--- config.mk ---
export PLATFORM = asap7
export DESIGN_NAME = vga_timing_gen
export DESIGN_NICKNAME = d
export VERILOG_FILES = /design/src/rtl/vga_timing_pkg.sv /design/src/rtl/vga_axis_counter.sv /design/src/rtl/vga_timing_gen.sv
export SDC_FILE = /design/constraint.sdc
export NUM_CORES = 1
export LEC_CHECK = 0
export BUFFER_PORTS_ARGS = -buffer_cell BUFx2_ASAP7_75t_R
export CAP_MARGIN = 20
export CORE_MARGIN = 0.5
export CORE_UTILIZATION = 35
export CORNER = BC
export CTS_BUF_LIST = BUFx4_ASAP7_75t_R BUFx8_ASAP7_75t_R BUFx16f_ASAP7_75t_R
export DETAILED_ROUTE_END_ITERATION = 6
export PLACE_DENSITY = 0.69
export SLEW_MARGIN = 20
export SYNTH_ARGS = -nofsm -noshare
export SYNTH_HDL_FRONTEND = slang
export SYNTH_SLANG_ARGS = --single-unit
--- constraint.sdc ---
# times in ps, capacitances in fF
create_clock -name clk_50 -period 185 [get_ports clk_50]
set_input_delay 18.5 -clock clk_50 [delete_from_list [all_inputs] [get_ports clk_50]]
set_output_delay 18.5 -clock clk_50 [all_outputs]
set_load 10 [all_outputs]
--- src/rtl/vga_timing_pkg.sv ---
// Shared 640x480@60 raster constants, the per-pixel pipeline tag and the test-bar colour helper.
package vga_timing_pkg;

    localparam int COORD_W = 10;

    localparam logic [COORD_W-1:0] H_VIS        = 10'd640;
    localparam logic [COORD_W-1:0] H_FP         = 10'd16;
    localparam logic [COORD_W-1:0] H_SYNC       = 10'd96;
    localparam logic [COORD_W-1:0] H_BP         = 10'd48;
    localparam logic [COORD_W-1:0] H_TOTAL      = H_VIS + H_FP + H_SYNC + H_BP;
    localparam logic [COORD_W-1:0] H_SYNC_START = H_VIS + H_FP;
    localparam logic [COORD_W-1:0] H_SYNC_END   = H_SYNC_START + H_SYNC;

    localparam logic [COORD_W-1:0] V_VIS        = 10'd480;
    localparam logic [COORD_W-1:0] V_FP         = 10'd10;
    localparam logic [COORD_W-1:0] V_SYNC       = 10'd2;
    localparam logic [COORD_W-1:0] V_BP         = 10'd33;
    localparam logic [COORD_W-1:0] V_TOTAL      = V_VIS + V_FP + V_SYNC + V_BP;
    localparam logic [COORD_W-1:0] V_SYNC_START = V_VIS + V_FP;
    localparam logic [COORD_W-1:0] V_SYNC_END   = V_SYNC_START + V_SYNC;

    // Blank/sync state that travels with a coordinate until its colour returns.
    typedef struct packed {
        logic vis;
        logic hs_n;
        logic vs_n;
    } pix_tag_t;

    localparam pix_tag_t TAG_BLANK = '{vis: 1'b0, hs_n: 1'b1, vs_n: 1'b1};

    // Eight 80-pixel bars; bar index bits select B, G, R at full intensity.
    function automatic logic [11:0] bar_color(input logic [COORD_W-1:0] x);
        logic [2:0] bar;
        bar = 3'(x / 10'd80);
        return {{4{bar[2]}}, {4{bar[1]}}, {4{bar[0]}}};
    endfunction

endpackage

--- src/rtl/vga_axis_counter.sv ---
// One raster axis: wrapping position counter with registered visible and active-low sync flags.
module vga_axis_counter
    import vga_timing_pkg::*;
#(
    parameter logic [COORD_W-1:0] TOTAL      = H_TOTAL,
    parameter logic [COORD_W-1:0] SYNC_START = H_SYNC_START,
    parameter logic [COORD_W-1:0] SYNC_END   = H_SYNC_END,
    parameter logic [COORD_W-1:0] VIS        = H_VIS
) (
    input  logic               clk_50,
    input  logic               reset,
    input  logic               inc,
    output logic [COORD_W-1:0] count,
    output logic               wrap,
    output logic               visible,
    output logic               sync_n
);

    logic [COORD_W-1:0] count_nxt;

    always_comb begin
        wrap      = inc && (count == TOTAL - 10'd1);
        count_nxt = count;
        if (wrap) begin
            count_nxt = '0;
        end else if (inc) begin
            count_nxt = count + 10'd1;
        end
    end

    // Flags are registered from the next count so they line up with count and clear on reset.
    always_ff @(posedge clk_50) begin
        if (reset) begin
            count   <= '0;
            visible <= 1'b0;
            sync_n  <= 1'b1;
        end else begin
            count   <= count_nxt;
            visible <= (count_nxt < VIS);
            sync_n  <= !((count_nxt >= SYNC_START) && (count_nxt < SYNC_END));
        end
    end

endmodule

--- src/rtl/vga_timing_gen.sv ---
// 640x480@60 VGA timing generator and DAC output stage running entirely on clk_50.
// Optional macro VGA_TEST_PATTERN_EN adds a test_mode input that replaces pixel_color with colour bars.
module vga_timing_gen
    import vga_timing_pkg::*;
#(
    parameter int PIPE_DLY = 2
) (
    input  logic               clk_50,
    input  logic               reset,
    input  logic [11:0]        pixel_color,
`ifdef VGA_TEST_PATTERN_EN
    input  logic               test_mode,
`endif
    output logic               pixel_clk,
    output logic               pix_en,
    output logic [COORD_W-1:0] X_pix,
    output logic [COORD_W-1:0] Y_pix,
    output logic               H_visible,
    output logic               V_visible,
    output logic               frame_start,
    output logic [3:0]         VGA_BUS_R,
    output logic [3:0]         VGA_BUS_G,
    output logic [3:0]         VGA_BUS_B,
    output logic               VGA_HS,
    output logic               VGA_VS
);

    logic        h_wrap;
    logic        v_wrap;
    logic        h_sync_n;
    logic        v_sync_n;
    logic        new_frame;
    pix_tag_t    tag_now;
    pix_tag_t    tag_out;
    pix_tag_t    tag_dly [PIPE_DLY];
    logic [11:0] color_src;

    // pix_en is high exactly in the cycle after pixel_clk rises.
    always_ff @(posedge clk_50) begin
        if (reset) begin
            pixel_clk <= 1'b0;
            pix_en    <= 1'b0;
        end else begin
            pixel_clk <= ~pixel_clk;
            pix_en    <= ~pixel_clk;
        end
    end

    vga_axis_counter #(
        .TOTAL      (H_TOTAL),
        .SYNC_START (H_SYNC_START),
        .SYNC_END   (H_SYNC_END),
        .VIS        (H_VIS)
    ) u_h_axis (
        .clk_50  (clk_50),
        .reset   (reset),
        .inc     (pix_en),
        .count   (X_pix),
        .wrap    (h_wrap),
        .visible (H_visible),
        .sync_n  (h_sync_n)
    );

    vga_axis_counter #(
        .TOTAL      (V_TOTAL),
        .SYNC_START (V_SYNC_START),
        .SYNC_END   (V_SYNC_END),
        .VIS        (V_VIS)
    ) u_v_axis (
        .clk_50  (clk_50),
        .reset   (reset),
        .inc     (h_wrap),
        .count   (Y_pix),
        .wrap    (v_wrap),
        .visible (V_visible),
        .sync_n  (v_sync_n)
    );

    // Armed by reset or the last pixel of a frame, consumed by the first tick at (0,0).
    always_ff @(posedge clk_50) begin
        if (reset) begin
            new_frame <= 1'b1;
        end else if (h_wrap && v_wrap) begin
            new_frame <= 1'b1;
        end else if (pix_en) begin
            new_frame <= 1'b0;
        end
    end

    assign frame_start = pix_en && new_frame;

    assign tag_now = '{vis: H_visible && V_visible, hs_n: h_sync_n, vs_n: v_sync_n};
    assign tag_out = tag_dly[PIPE_DLY-1];

    always_ff @(posedge clk_50) begin
        if (reset) begin
            for (int i = 0; i < PIPE_DLY; i++) begin
                tag_dly[i] <= TAG_BLANK;
            end
        end else if (pix_en) begin
            tag_dly[0] <= tag_now;
            for (int i = 1; i < PIPE_DLY; i++) begin
                tag_dly[i] <= tag_dly[i-1];
            end
        end
    end

`ifdef VGA_TEST_PATTERN_EN
    logic [COORD_W-1:0] x_dly [PIPE_DLY];

    // Bars follow the delayed X so they sit under the same sync as pixel_color would.
    always_ff @(posedge clk_50) begin
        if (reset) begin
            for (int i = 0; i < PIPE_DLY; i++) begin
                x_dly[i] <= '0;
            end
        end else if (pix_en) begin
            x_dly[0] <= X_pix;
            for (int i = 1; i < PIPE_DLY; i++) begin
                x_dly[i] <= x_dly[i-1];
            end
        end
    end

    assign color_src = test_mode ? bar_color(x_dly[PIPE_DLY-1]) : pixel_color;
`else
    assign color_src = pixel_color;
`endif

    // Colour returned for a coordinate meets that coordinate's delayed tag on the same tick.
    always_ff @(posedge clk_50) begin
        if (reset) begin
            {VGA_BUS_B, VGA_BUS_G, VGA_BUS_R} <= 12'h000;
            VGA_HS <= 1'b1;
            VGA_VS <= 1'b1;
        end else if (pix_en) begin
            VGA_HS <= tag_out.hs_n;
            VGA_VS <= tag_out.vs_n;
            if (tag_out.vis) begin
                {VGA_BUS_B, VGA_BUS_G, VGA_BUS_R} <= color_src;
            end else begin
                {VGA_BUS_B, VGA_BUS_G, VGA_BUS_R} <= 12'h000;
            end
        end
    end

endmodule
---- Word level (Yosys, flattened, before mapping) ----
Memory sizes are Yosys's and may differ from the RTL's.
Cells that the tools add are included.
storage, ports and cells
  register bits ........................... 40
  bits of input ports ..................... 14
  memories ................................ 1
  output and inout port bits .............. 39
  bits in writable memories ............... 6
memory list
  name     words  width  rd ports  clocked after Yosys merged registers in  write ports  RTL line              source
  tag_dly  2      3      2         0                                        2            vga_timing_gen.sv:35  pix_tag_t tag_dly [PIPE_DLY];
cells by class
  order comparisons ....................... 6
  bitwise operators ....................... 3
  reductions and logical operators ........ 10
  add/subtract/negate cells ............... 2
  muxes and demuxes ....................... 14
  eq/ne operators ......................... 2
operators by type and width
  cell                                                                 number
  2-to-1 mux 10 bit                                                    4
  adder 10 x 1 -> 10 bit (second input constant)                       2
  equality test 10 bit (second input constant)                         2
  < comparator 10 bit (second input constant)                          2
  < comparator 10 x 9 -> 1 bit (second input constant)                 2
  2-to-1 mux 4 bit                                                     3
  greater-or-equal comparator 10 bit (second input constant)           1
  greater-or-equal comparator 10 x 9 -> 1 bit (second input constant)  1
  logical AND 1 bit                                                    7
  2-to-1 mux 3 bit                                                     2
  2-to-1 mux 1 bit                                                     5
  zero test 1 bit                                                      2
  OR 1 bit                                                             2
  OR reduction 2 bit                                                   1
  NOT 1 bit                                                            1

---- Logic depth before layout (Yosys ltp) ----
Gate-level depths: netlist (run 1).
  word-level depth ........................ 7
  gate-level depth with buffers ........... 6

---- By module ----
Synthesis (run 1) repeated with hierarchy kept, for this count alone.
second synthesis, totals
  cells, all modules ...................... 250
  area total of the unflattened synthesis .. 31.537 um^2
modules (own cells, without submodules)
  module                        cells each  area each (um^2)  instances
  vga_timing_gen                99          13.166            1
  vga_axis_counter at u_h_axis  79          9.579             1
  vga_axis_counter at u_v_axis  72          8.792             1

---- Worst setup path after synthesis (run 1) ----
No wires, ideal clock.
  path type ............................... reg-to-reg
  start ................................... reg u_h_axis.count[7]
  end ..................................... reg u_v_axis.sync_n
  data required time ...................... 173.9 ps
  buffers on the path ..................... 0
  arrival time ............................ 198.1 ps
  cell stages (with the launch flop) ...... 6
  setup time .............................. 11.1 ps
  path slack .............................. -24.2 ps
  path through ............................ DFFHQNx1 INVx2 OR4x2 OR3x2 XNOR2x1 OR5x1
between the ends
  longest elaborated chain between the ends .. 7
  elaborated cells on any way between the ends .. 9
  classes of those cells .................. 2 x order compare; 1 x eq/ne; 2 x mux; 4 x reduce/logical
ends and longest elaborated chain
  what                                                                                         RTL line                                        source
  from (decl)                                                                                  vga_axis_counter.sv:13                          output logic [COORD_W-1:0] count,
  from (signal assigned)                                                                       vga_axis_counter.sv:38                          count <= count_nxt;
  equality test 10 bit *                                                                       vga_axis_counter.sv:22                          wrap = inc && (count == TOTAL - 10'd1);
  logical AND 1 bit *                                                                          vga_axis_counter.sv:22
  2-to-1 mux 10 bit or logical AND 1 bit (tied branches)                                       vga_axis_counter.sv:26, vga_axis_counter.sv:22
  2-to-1 mux 10 bit *                                                                          vga_axis_counter.sv:24                          if (wrap) begin
  greater-or-equal comparator 10 x 9 -> 1 bit or < comparator 10 x 9 -> 1 bit (tied branches)  vga_axis_counter.sv:40                          sync_n <= !((count_nxt >= SYNC_START) && (count_nxt < SYNC_END));
  logical AND 1 bit *                                                                          vga_axis_counter.sv:40
  zero test 1 bit *                                                                            vga_axis_counter.sv:40
  to (signal assigned)                                                                         vga_axis_counter.sv:40
  to (decl)                                                                                    vga_axis_counter.sv:16                          output logic sync_n
Mark *: on every way between the ends. The rest lies on a longest branch, timed or not.
A chain may end at the register's enable or synchronous reset.

---- Worst setup path after layout (run 1) ----
  start ................................... reg pix_en
  end ..................................... reg u_h_axis.sync_n
between the ends
  longest elaborated chain between the ends .. 5
  elaborated cells on any way between the ends .. 7
  classes of those cells .................. 2 x order compare; 2 x mux; 3 x reduce/logical
ends and longest elaborated chain
  what                                                                       RTL line                                        source
  from (decl)                                                                vga_timing_gen.sv:15                            output logic pix_en,
  from (signal assigned)                                                     vga_timing_gen.sv:45                            pix_en <= ~pixel_clk;
  2-to-1 mux 10 bit or logical AND 1 bit (tied branches)                     vga_axis_counter.sv:26, vga_axis_counter.sv:22
  2-to-1 mux 10 bit *                                                        vga_axis_counter.sv:24
  greater-or-equal comparator 10 bit or < comparator 10 bit (tied branches)  vga_axis_counter.sv:40
  logical AND 1 bit *                                                        vga_axis_counter.sv:40
  zero test 1 bit *                                                          vga_axis_counter.sv:40
  to (signal assigned)                                                       vga_axis_counter.sv:40
  to (decl)                                                                  vga_axis_counter.sv:16
Marked as above.

==> results of run 1 <==
## placed cells by master (no fill, tap or decap), types with 2 or more instances in the layout
| cell | netlist | routed |
|---|---|---|
| AND2x2 | 17 | 17 |
| AND3x1 | 10 | 10 |
| AND4x1 | 3 | 3 |
| AND5x1 | 2 | 2 |
| AO21x1 | 10 | 10 |
| AO32x1 | 12 | 12 |
| BUFx2 | 11 | 76 |
| BUFx3 | 1 | 39 |
| BUFx4 | 0 | 5 |
| BUFx6f | 2 | 6 |
| DFFHQNx1 | 46 | 44 |
| DFFHQNx2 | 0 | 2 |
| INVx1 | 39 | 35 |
| INVx2 | 2 | 6 |
| NAND2x1 | 13 | 13 |
| NOR2x1 | 10 | 9 |
| NOR3x1 | 2 | 2 |
| OA211x2 | 4 | 4 |
| OA21x2 | 3 | 3 |
| OA31x2 | 2 | 2 |
| OAI21x1 | 5 | 5 |
| OR2x2 | 3 | 3 |
| OR3x1 | 8 | 8 |
| OR4x1 | 6 | 6 |
| OR4x2 | 3 | 3 |
| OR5x1 | 5 | 5 |
| XNOR2x1 | 4 | 4 |
| XNOR2x2 | 3 | 3 |
## path summary, 6_finish.rpt
path	startpoint	endpoint	slack [ps]
worst max-delay path	pix_en	u_h_axis.sync_n	-11
worst min register to register	new_frame	new_frame	37
worst min-delay path	reset	tag_dly[0][2]	6
worst max register to register	pix_en	u_h_axis.sync_n	-11
## Yosys cell counts, drive strengths merged, types with 3 or more instances
cell type   n
AND2       17
AND3       10
AND4        4
AO21       10
AO32       12
BUF        14
DFFHQN     46
INV        41
NAND2      13
NOR2       10
OA21        3
OA211       4
OAI21       5
OR2         3
OR3         9
OR4         9
OR5         6
XNOR2       7
## cell families after synthesis
logic type | Yosys count | synth area share
simple gates | 86 | 0.270
buf+inv | 55 | 0.0983
flops | 46 | 0.439
compound gates | 38 | 0.148
xor+xnor | 8 | 0.0439
## power by group
part	internal (uW)	leakage [uW]	switching, uW
clock network	75.4	0.000560	136
logic	38.6	0.0218	48.7
registers	379	0.00728	3.76
total	493	0.0296	189
## per-layer routing
| metal | vias to the layer above | global-route usage |
|---|---|---|
| M1 | 1008 | - |
| M3 | 138 | 0.143 |
| M4 | 19 | 0.0229 |
| M2 | 1239 | 0.167 |
| M7 | - | 0 |
| M5 | 0 | 0.0160 |
| M6 | 0 | 0 |
## repair_timing
action                                  CTS  global route
endpoints found under the setup margin    8            13
pin swaps                                 5             5
hold endpoints to repair                 17             0
resized for setup                        15             1
gates cloned                              1             0
setup buffers                             7             2
hold buffers                             25             0
## registers in the layout, indices dropped and copies added, names as in the netlist
| register | count |
|---|---|
| tag_dly | 6 |
| u_h_axis.sync_n | 1 |
| VGA_BUS_R | 4 |
| VGA_VS | 1 |
| VGA_BUS_B | 4 |
| VGA_BUS_G | 4 |
| pix_en | 1 |
| u_v_axis.sync_n | 1 |
| u_h_axis.count | 10 |
| u_v_axis.count | 10 |
| VGA_HS | 1 |
| u_v_axis.visible | 1 |
| u_h_axis.visible | 1 |
| new_frame | 1 |
## layout make-up
type / count / area (um2) / share of cell area
multi-input cells: 132 / 14.2 / 0.337
flip-flops and latches: 46 / 13.4 / 0.319
repair buffers: 121 / 9.83 / 0.233
well taps: 68 / 1.98 / 0.0471
inverters: 41 / 1.91 / 0.0454
clock buffers: 5 / 0.510 / 0.0121
clock inverters: 3 / 0.248 / 0.00589
## per-stage QoR
step / TNS [ps] / cell area (um2) / power [uW]
2_1_floorplan: -44.4 / 30.6 / 449
4_1_cts: -47.0 / 41.9 / 684
5_1_grt: -100 / 42.1 / 697
6_report: -56.4 / 42.1 / 682
3_5_place_dp: -35.7 / 38.2 / 465
3_3_place_gp: -17.4 / 38.2 / 464
## worst max-delay path, stage by stage (launching register included)
cell,delay [ps]
DFFHQNx1,40
BUFx3,17
OR5x2,43
OR4x2,39
XNOR2x1,19
NAND2x1,10
OR5x1,18
==> flow_summary.yaml, run 1 <==
logic_synthesis:
  ys_seq_elements: 46
  synthArstFlopShare: 0
  postSynthAreaPerCell_um2: 0.131
  syn_nets: 247
  synth.distinct_cells: 33
  synth.largest_area_cell: "DFFHQNx1"
  syn-cell-area_um2: 30.5
  yosys_warnings: 1
  yosysSeqAreaShare: 0.439
  yosysTopAreaCellShare: 0.439
  synthTopCellsByArea: "DFFHQNx1 (44%), INVx1 (5.6%), AND2x2 (4.9%)"
  synth_flop_cell: "DFFHQNx1"
  netlist_instances: 233
critical_path:
  crit_arrival_ps: 233
  ff2ff_path_depth: 6
  crit_required_ps: 222
  cp-start-kind: "flip-flop"
  setup.worst_path.class: "reg2reg"
  crit_path_end_kind: "flip-flop"
  critical_path.max_fanout: 5
place:
  numPortBuffers: 52
  dp_hpwl_um: 443
  place.gp.congestion: 0.530
  placed_cells: 373
  pre_cts_ws_ps: -9.17
finish:
  final_cell_count_no_fill: 416
  fin_util: 0.494
  syn2layout_area_growth_pct: 37.9
  nFillCells: 424
  finalNetCount: 361
  final_layout_size_suffix_gt1_frac: 0.514
  antenna_cells: 0
run_status:
  violations: "negative setup slack"
  status: "finished, violations left"
detailed_routing:
  routedWlPerCell_um: 1.49
  route.m3.wl_um: 295
  vias_per_cell: 5.78
  wl_m2_um: 244
  drt_iter0_drc: 48
  routed_wl_um: 618
  drc: 0
  antenna_left: 0
  drtPass1Iterations: 2
  top_layer: "M5"
  m4_wirelength_um: 66
  vias: 2404
global_routing:
  grt_pass1_wl_um: 1010
  overflow: 0
  grt_util_all_layers: 0.0718
  grt_pass1_vias: 2284
  grt_max_degree: 20
timing:
  clock-skew-final_ps: 3.48
  period_needed_ps: 196
  finalSetupViolCount: 10
  max_freq_ghz: 5.10
  whs_ps: 6.22
  slew_viol_final: 0
  post-route-period-util: 1.06
  worst_pin_slew_ps: 52.8
  hold_viol: 0
  postLayoutSetupSlackWorst_ps: -10.9
  rsz0062_at_grt: "true"
  relSlewSlack: 0.835
clock_network:
  clk_latency_ps: 44
  cts_tree: "built"
  htree_num_levels: 2
  numCtsBuffers: 5
  cts.clk_slew.worst_paths_ps: 22
  ctsLongestPathBuffers: 2
  clock-root-buffer: "BUFx4"
  cts_sinks: 46
floorplanning:
  row_count: 34
  io_pins: 53
  die_x_um: 10.3
  initial_core_util: 0.358
  core_um2: 85.3
  die_area_um2: 107
  die_h_um: 10.3
hold_path:
  holdCritPathClass: "in2reg"
  hold_depth: 3
power_and_ir_drop:
  p_per_area_nw_per_um2: 16200
  leakage_uw: 0.0296
  vdd_drop_max_mv: 5.22
flow_run:
  max-cap-violations: 0
(Power assumes the default switching activity.)
==> inputs of run 2 (changes only) <==
==> constraint.sdc (replaced) <==
# times in ps, capacitances in fF
create_clock -name clk_50 -period 185 [get_ports clk_50]
set_input_delay 18.5 -clock clk_50 [delete_from_list [all_inputs] [get_ports clk_50]]
set_output_delay 18.5 -clock clk_50 [all_outputs]
set_load 5 [all_outputs]
==> flow_summary.yaml, run 2 (synthesized netlist as in run 1, its figures left out) <==
finish:
  final_common_cell: "BUFx2"
  final_area_um2: 42.1
  reg_top3: "u_h_axis.count (10), u_v_axis.count (10), tag_dly (6)"
  finalNetCount: 360
  mostFrequentLayoutCells: "BUFx2 (76), DFFHQNx1 (44), BUFx3 (40)"
  final_layout_size_suffix_gt1_frac: 0.504
  syn2layout_area_growth_pct: 37.7
  antenna_cells: 0
clock_network:
  numCtsBuffers: 5
  clk_latency_ps: 44
  htree_num_levels: 2
  clock-root-buffer: "BUFx4"
  ctsLongestPathBuffers: 2
  cts_tree: "built"
  cts_sinks: 46
  cts.clk_slew.worst_paths_ps: 22
critical_path:
  ff2ff_path_depth: 6
  setup.worst_path.class: "reg2reg"
  cp-start-kind: "flip-flop"
  crit_arrival_ps: 232
  crit_path_end_kind: "flip-flop"
  crit_required_ps: 222
  critical_path.max_fanout: 5
detailed_routing:
  vias: 2458
  routed_wl_um: 617
  drtPass1Iterations: 2
  wl_m2_um: 251
  routedWlPerCell_um: 1.49
  antenna_left: 0
  m4_wirelength_um: 52
  drt_iter0_drc: 25
  vias_per_cell: 5.92
  route.m3.wl_um: 297
  drc: 0
global_routing:
  grt_pass1_vias: 2367
  grt_util_all_layers: 0.0729
  overflow: 0
  grt_pass1_wl_um: 1040
  grt_max_degree: 20
timing:
  rsz0062_at_grt: "true"
  worst_pin_slew_ps: 49.7
  finalSetupViolCount: 11
  tns_ps: -64.1
  max_freq_ghz: 5.11
  postLayoutSetupSlackWorst_ps: -10.5
  post-route-period-util: 1.06
  clock-skew-final_ps: 3.02
  relSlewSlack: 0.845
  period_needed_ps: 196
  slew_viol_final: 0
  hold_viol: 0
  whs_ps: 4.87
place:
  dp_hpwl_um: 449
  numPortBuffers: 52
  place.gp.congestion: 0.538
  placed_area_um2: 38.2
  pre_cts_ws_ps: -5.93
floorplanning:
  initial_core_util: 0.358
  die_h_um: 10.3
  die_x_um: 10.3
  row_count: 34
  io_pins: 53
  die_area_um2: 107
  core_um2: 85.3
hold_path:
  holdCritPathClass: "in2reg"
  hold_depth: 3
power_and_ir_drop:
  leakage_uw: 0.0294
  vdd_drop_max_mv: 5.40
  p_per_area_nw_per_um2: 17200
run_status:
  status: "finished, violations left"
  violations: "negative setup slack"
flow_run:
  max-cap-violations: 0
-- run 2: final timing paths --
path | start | endpoint | slack (ps)
setup / recovery | pix_en | u_h_axis.sync_n | -11
hold / removal | reset | tag_dly[0][2] | 5
setup reg to reg | pix_en | u_h_axis.sync_n | -11
hold reg to reg | new_frame | new_frame | 36
-- run 2: power breakdown --
| part | total [uW] | leakage (uW) | switching (uW) | internal [uW] |
|---|---|---|---|---|
| clock | 266 | 0.000886 | 143 | 124 |
| sequential | 383 | 0.00728 | 3.84 | 379 |
| combinational | 74.5 | 0.0212 | 37.3 | 37.1 |
| total | 723 | 0.0294 | 184 | 540 |
-- run 2: cell type report --
type	count	area, um2
Fill cell	435	43.2
Multi-Input combinational cell	132	14.1
Sequential cell	46	13.4
Timing Repair Buffer	120	9.59
Tap cell	68	1.98
Inverter	41	1.87
Clock buffer	6	0.831
Clock inverter	2	0.219
-- run 2: routing by layer --
layer,up-vias,part of all wire,track usage
M7,-,0,0
M6,0,0,0
M4,24,0.084,0.0259
M3,128,0.48,0.144
M5,0,0.024,0.0187
M2,1298,0.41,0.166
M1,1008,-,-
-- run 2: critical path: stages (launching register included) --
cell and delay, ps:
DFFHQNx1 41, BUFx3 17, OR5x2 43, OR4x2 39, XNOR2x1 19, NAND2x1 11, OR5x1 18
-- run 2: timing repair --
| item | 4_1_cts | 5_1_grt |
|---|---|---|
| setup buffers | 4 | 3 |
| endpoints found under the setup margin | 7 | 15 |
| hold buffers | 25 | 0 |
| hold endpoints to repair | 17 | 0 |
| pin swaps | 8 | 8 |
| cloned | 1 | 0 |
| resized for setup | 11 | 1 |
-- run 2: through the flow --
step / instances / util / total power [uW]
6_report: 415 / 0.493 / 723
5_1_grt: 415 / 0.493 / 740
4_1_cts: 412 / 0.490 / 723
3_5_place_dp: 374 / 0.449 / 455
3_3_place_gp: 374 / 0.449 / 454
2_1_floorplan: 233 / - / 438
==> inputs of run 3 (changes only) <==
==> constraint.sdc (replaced) <==
# times in ps, capacitances in fF
create_clock -name clk_50 -period 185 [get_ports clk_50]
set_input_delay 18.5 -clock clk_50 [delete_from_list [all_inputs] [get_ports clk_50]]
set_output_delay 18.5 -clock clk_50 [all_outputs]
set_load 0.5 [all_outputs]
==> flow_summary.yaml, run 3 (synthesized netlist as in run 1, its figures left out) <==
critical_path:
  crit_required_ps: 221
  cp-start-kind: "flip-flop"
  crit_path_end_kind: "flip-flop"
  critPathMostFrequentCell: "OR4x1"
  cp_slowest_cell: "DFFHQNx1"
  critPathBufInv: 0
  setup.worst_path.class: "reg2reg"
  critical_path.max_fanout: 5
  cpPeakStageDelay_ps: 49
  crit_arrival_ps: 226
  cpLargestDelayFamily: "simple AND/OR/NAND/NOR gates"
  crit_chain: "OR3x1 -> OR4x1 -> OR4x1 -> XNOR2x2 -> OA211x2"
floorplanning:
  die_x_um: 10.3
  row_count: 34
  die_h_um: 10.3
  core_um2: 85.3
  io_pins: 53
  die_area_um2: 107
  initial_core_util: 0.358
power_and_ir_drop:
  vdd_drop_max_mv: 5.57
  leakage_uw: 0.0284
  p_per_area_nw_per_um2: 17000
timing:
  max_freq_ghz: 5.26
  slew_viol_final: 0
  tns_ps: -12.1
  relSlewSlack: 0.784
  period_needed_ps: 190
  finalSetupViolCount: 4
  postLayoutSetupSlackWorst_ps: -5.15
  hold_viol: 0
  clock-skew-final_ps: 2.53
  rsz0062_at_grt: "true"
  post-route-period-util: 1.03
  worst_pin_slew_ps: 69.2
place:
  dp_hpwl_um: 455
  place.gp.congestion: 0.524
  numPortBuffers: 52
  placed_cells: 371
detailed_routing:
  routedWlPerCell_um: 1.55
  drtPass1Iterations: 3
  vias_per_cell: 5.90
  antenna_left: 0
  routed_wl_um: 627
  drc: 0
  vias: 2391
  drt_iter0_drc: 37
finish:
  antenna_cells: 0
  final_cell_count_no_fill: 405
  final_layout_size_suffix_gt1_frac: 0.484
  mostFrequentLayoutCells: "BUFx2 (77), DFFHQNx1 (45), INVx1 (38)"
  nFillCells: 429
  syn2layout_area_growth_pct: 34.6
  reg_top3: "u_h_axis.count (10), u_v_axis.count (10), tag_dly (6)"
  final_common_cell: "BUFx2"
  finalNetCount: 350
run_status:
  status: "finished, violations left"
  violations: "negative setup slack"
clock_network:
  cts.clk_slew.worst_paths_ps: 20
  htree_num_levels: 2
  clock-root-buffer: "BUFx4"
  cts_sinks: 46
  clk_latency_ps: 43
  cts_tree: "built"
  ctsLongestPathBuffers: 2
  numCtsBuffers: 5
global_routing:
  grt_max_degree: 35
  overflow: 0
  grt_pass1_vias: 2315
  grt_util_all_layers: 0.0738
  grt_pass1_wl_um: 1030
hold_path:
  holdCritPathClass: "in2reg"
flow_run:
  max-cap-violations: 0
-- run 3: area by class of cell --
type | instances | area, um2 | area share
clock buffers | 7 | 0.933 | 0.0227
flip-flops and latches | 46 | 13.4 | 0.327
repair buffers | 110 | 8.73 | 0.212
clock inverters | 1 | 0.0729 | 0.00177
well taps | 68 | 1.98 | 0.0482
inverters | 41 | 1.84 | 0.0447
multi-input cells | 132 | 14.1 | 0.344
-- run 3: stage by stage --
step / hold WS [ps] / worst slack [ps] / power [uW] / instance area, um2 / util
floorplan: 20.8 / -8.40 / 428 / 30.6 / -
global placement: 32.7 / -1.68 / 443 / 38.0 / 0.446
detailed placement: 32.8 / -4.05 / 443 / 38.0 / 0.446
CTS: 5.80 / -3.57 / 700 / 41.0 / 0.481
global route: 6.16 / -7.76 / 712 / 41.1 / 0.482
finish: 6.93 / -5.15 / 697 / 41.1 / 0.482
-- run 3: worst register-to-register path: cells and delay by family, from the launching register on --
kind | cells | stage delay [ps]
and+or+nand+nor | 3 | 92
DFF | 1 | 49
xor gates and xnor gates | 1 | 24
AOI/OAI and AO/OA | 1 | 18
-- run 3: final timing paths --
kind	slack (ps)	depth (start not counted)	startpoint	end
worst max-delay path	-5	5	pix_en	u_v_axis.visible
worst min-delay path	7	3	reset	tag_dly[0][2]
worst max register to register	-5	5	pix_en	u_v_axis.visible
worst min register to register	37	1	new_frame	new_frame
-- run 3: power by group --
part | switching [uW] | internal, uW | leakage [uW]
registers | 4.49 | 379 | 0.00723
logic | 25.7 | 32.0 | 0.0204
clock network | 126 | 129 | 0.000832
-- run 3: repair_timing --
action,CTS,global route
gates cloned,0,0
pin swaps,4,4
resized for setup,7,1
endpoints found under the setup margin,4,11
hold buffers,25,0
endpoints found under the hold margin,17,0
setup buffers,0,1
-- run 3: routing by layer --
layer | routed length (um) | part of all wire | track usage | up-vias
M1 | - | - | - | 986
M2 | 259 | 0.41 | 0.175 | 1243
M3 | 292 | 0.47 | 0.140 | 141
M4 | 61 | 0.097 | 0.0274 | 21
M5 | 13 | 0.021 | 0.0191 | 0
M6 | 0 | 0 | 0 | 0
M7 | 0 | 0 | 0 | -
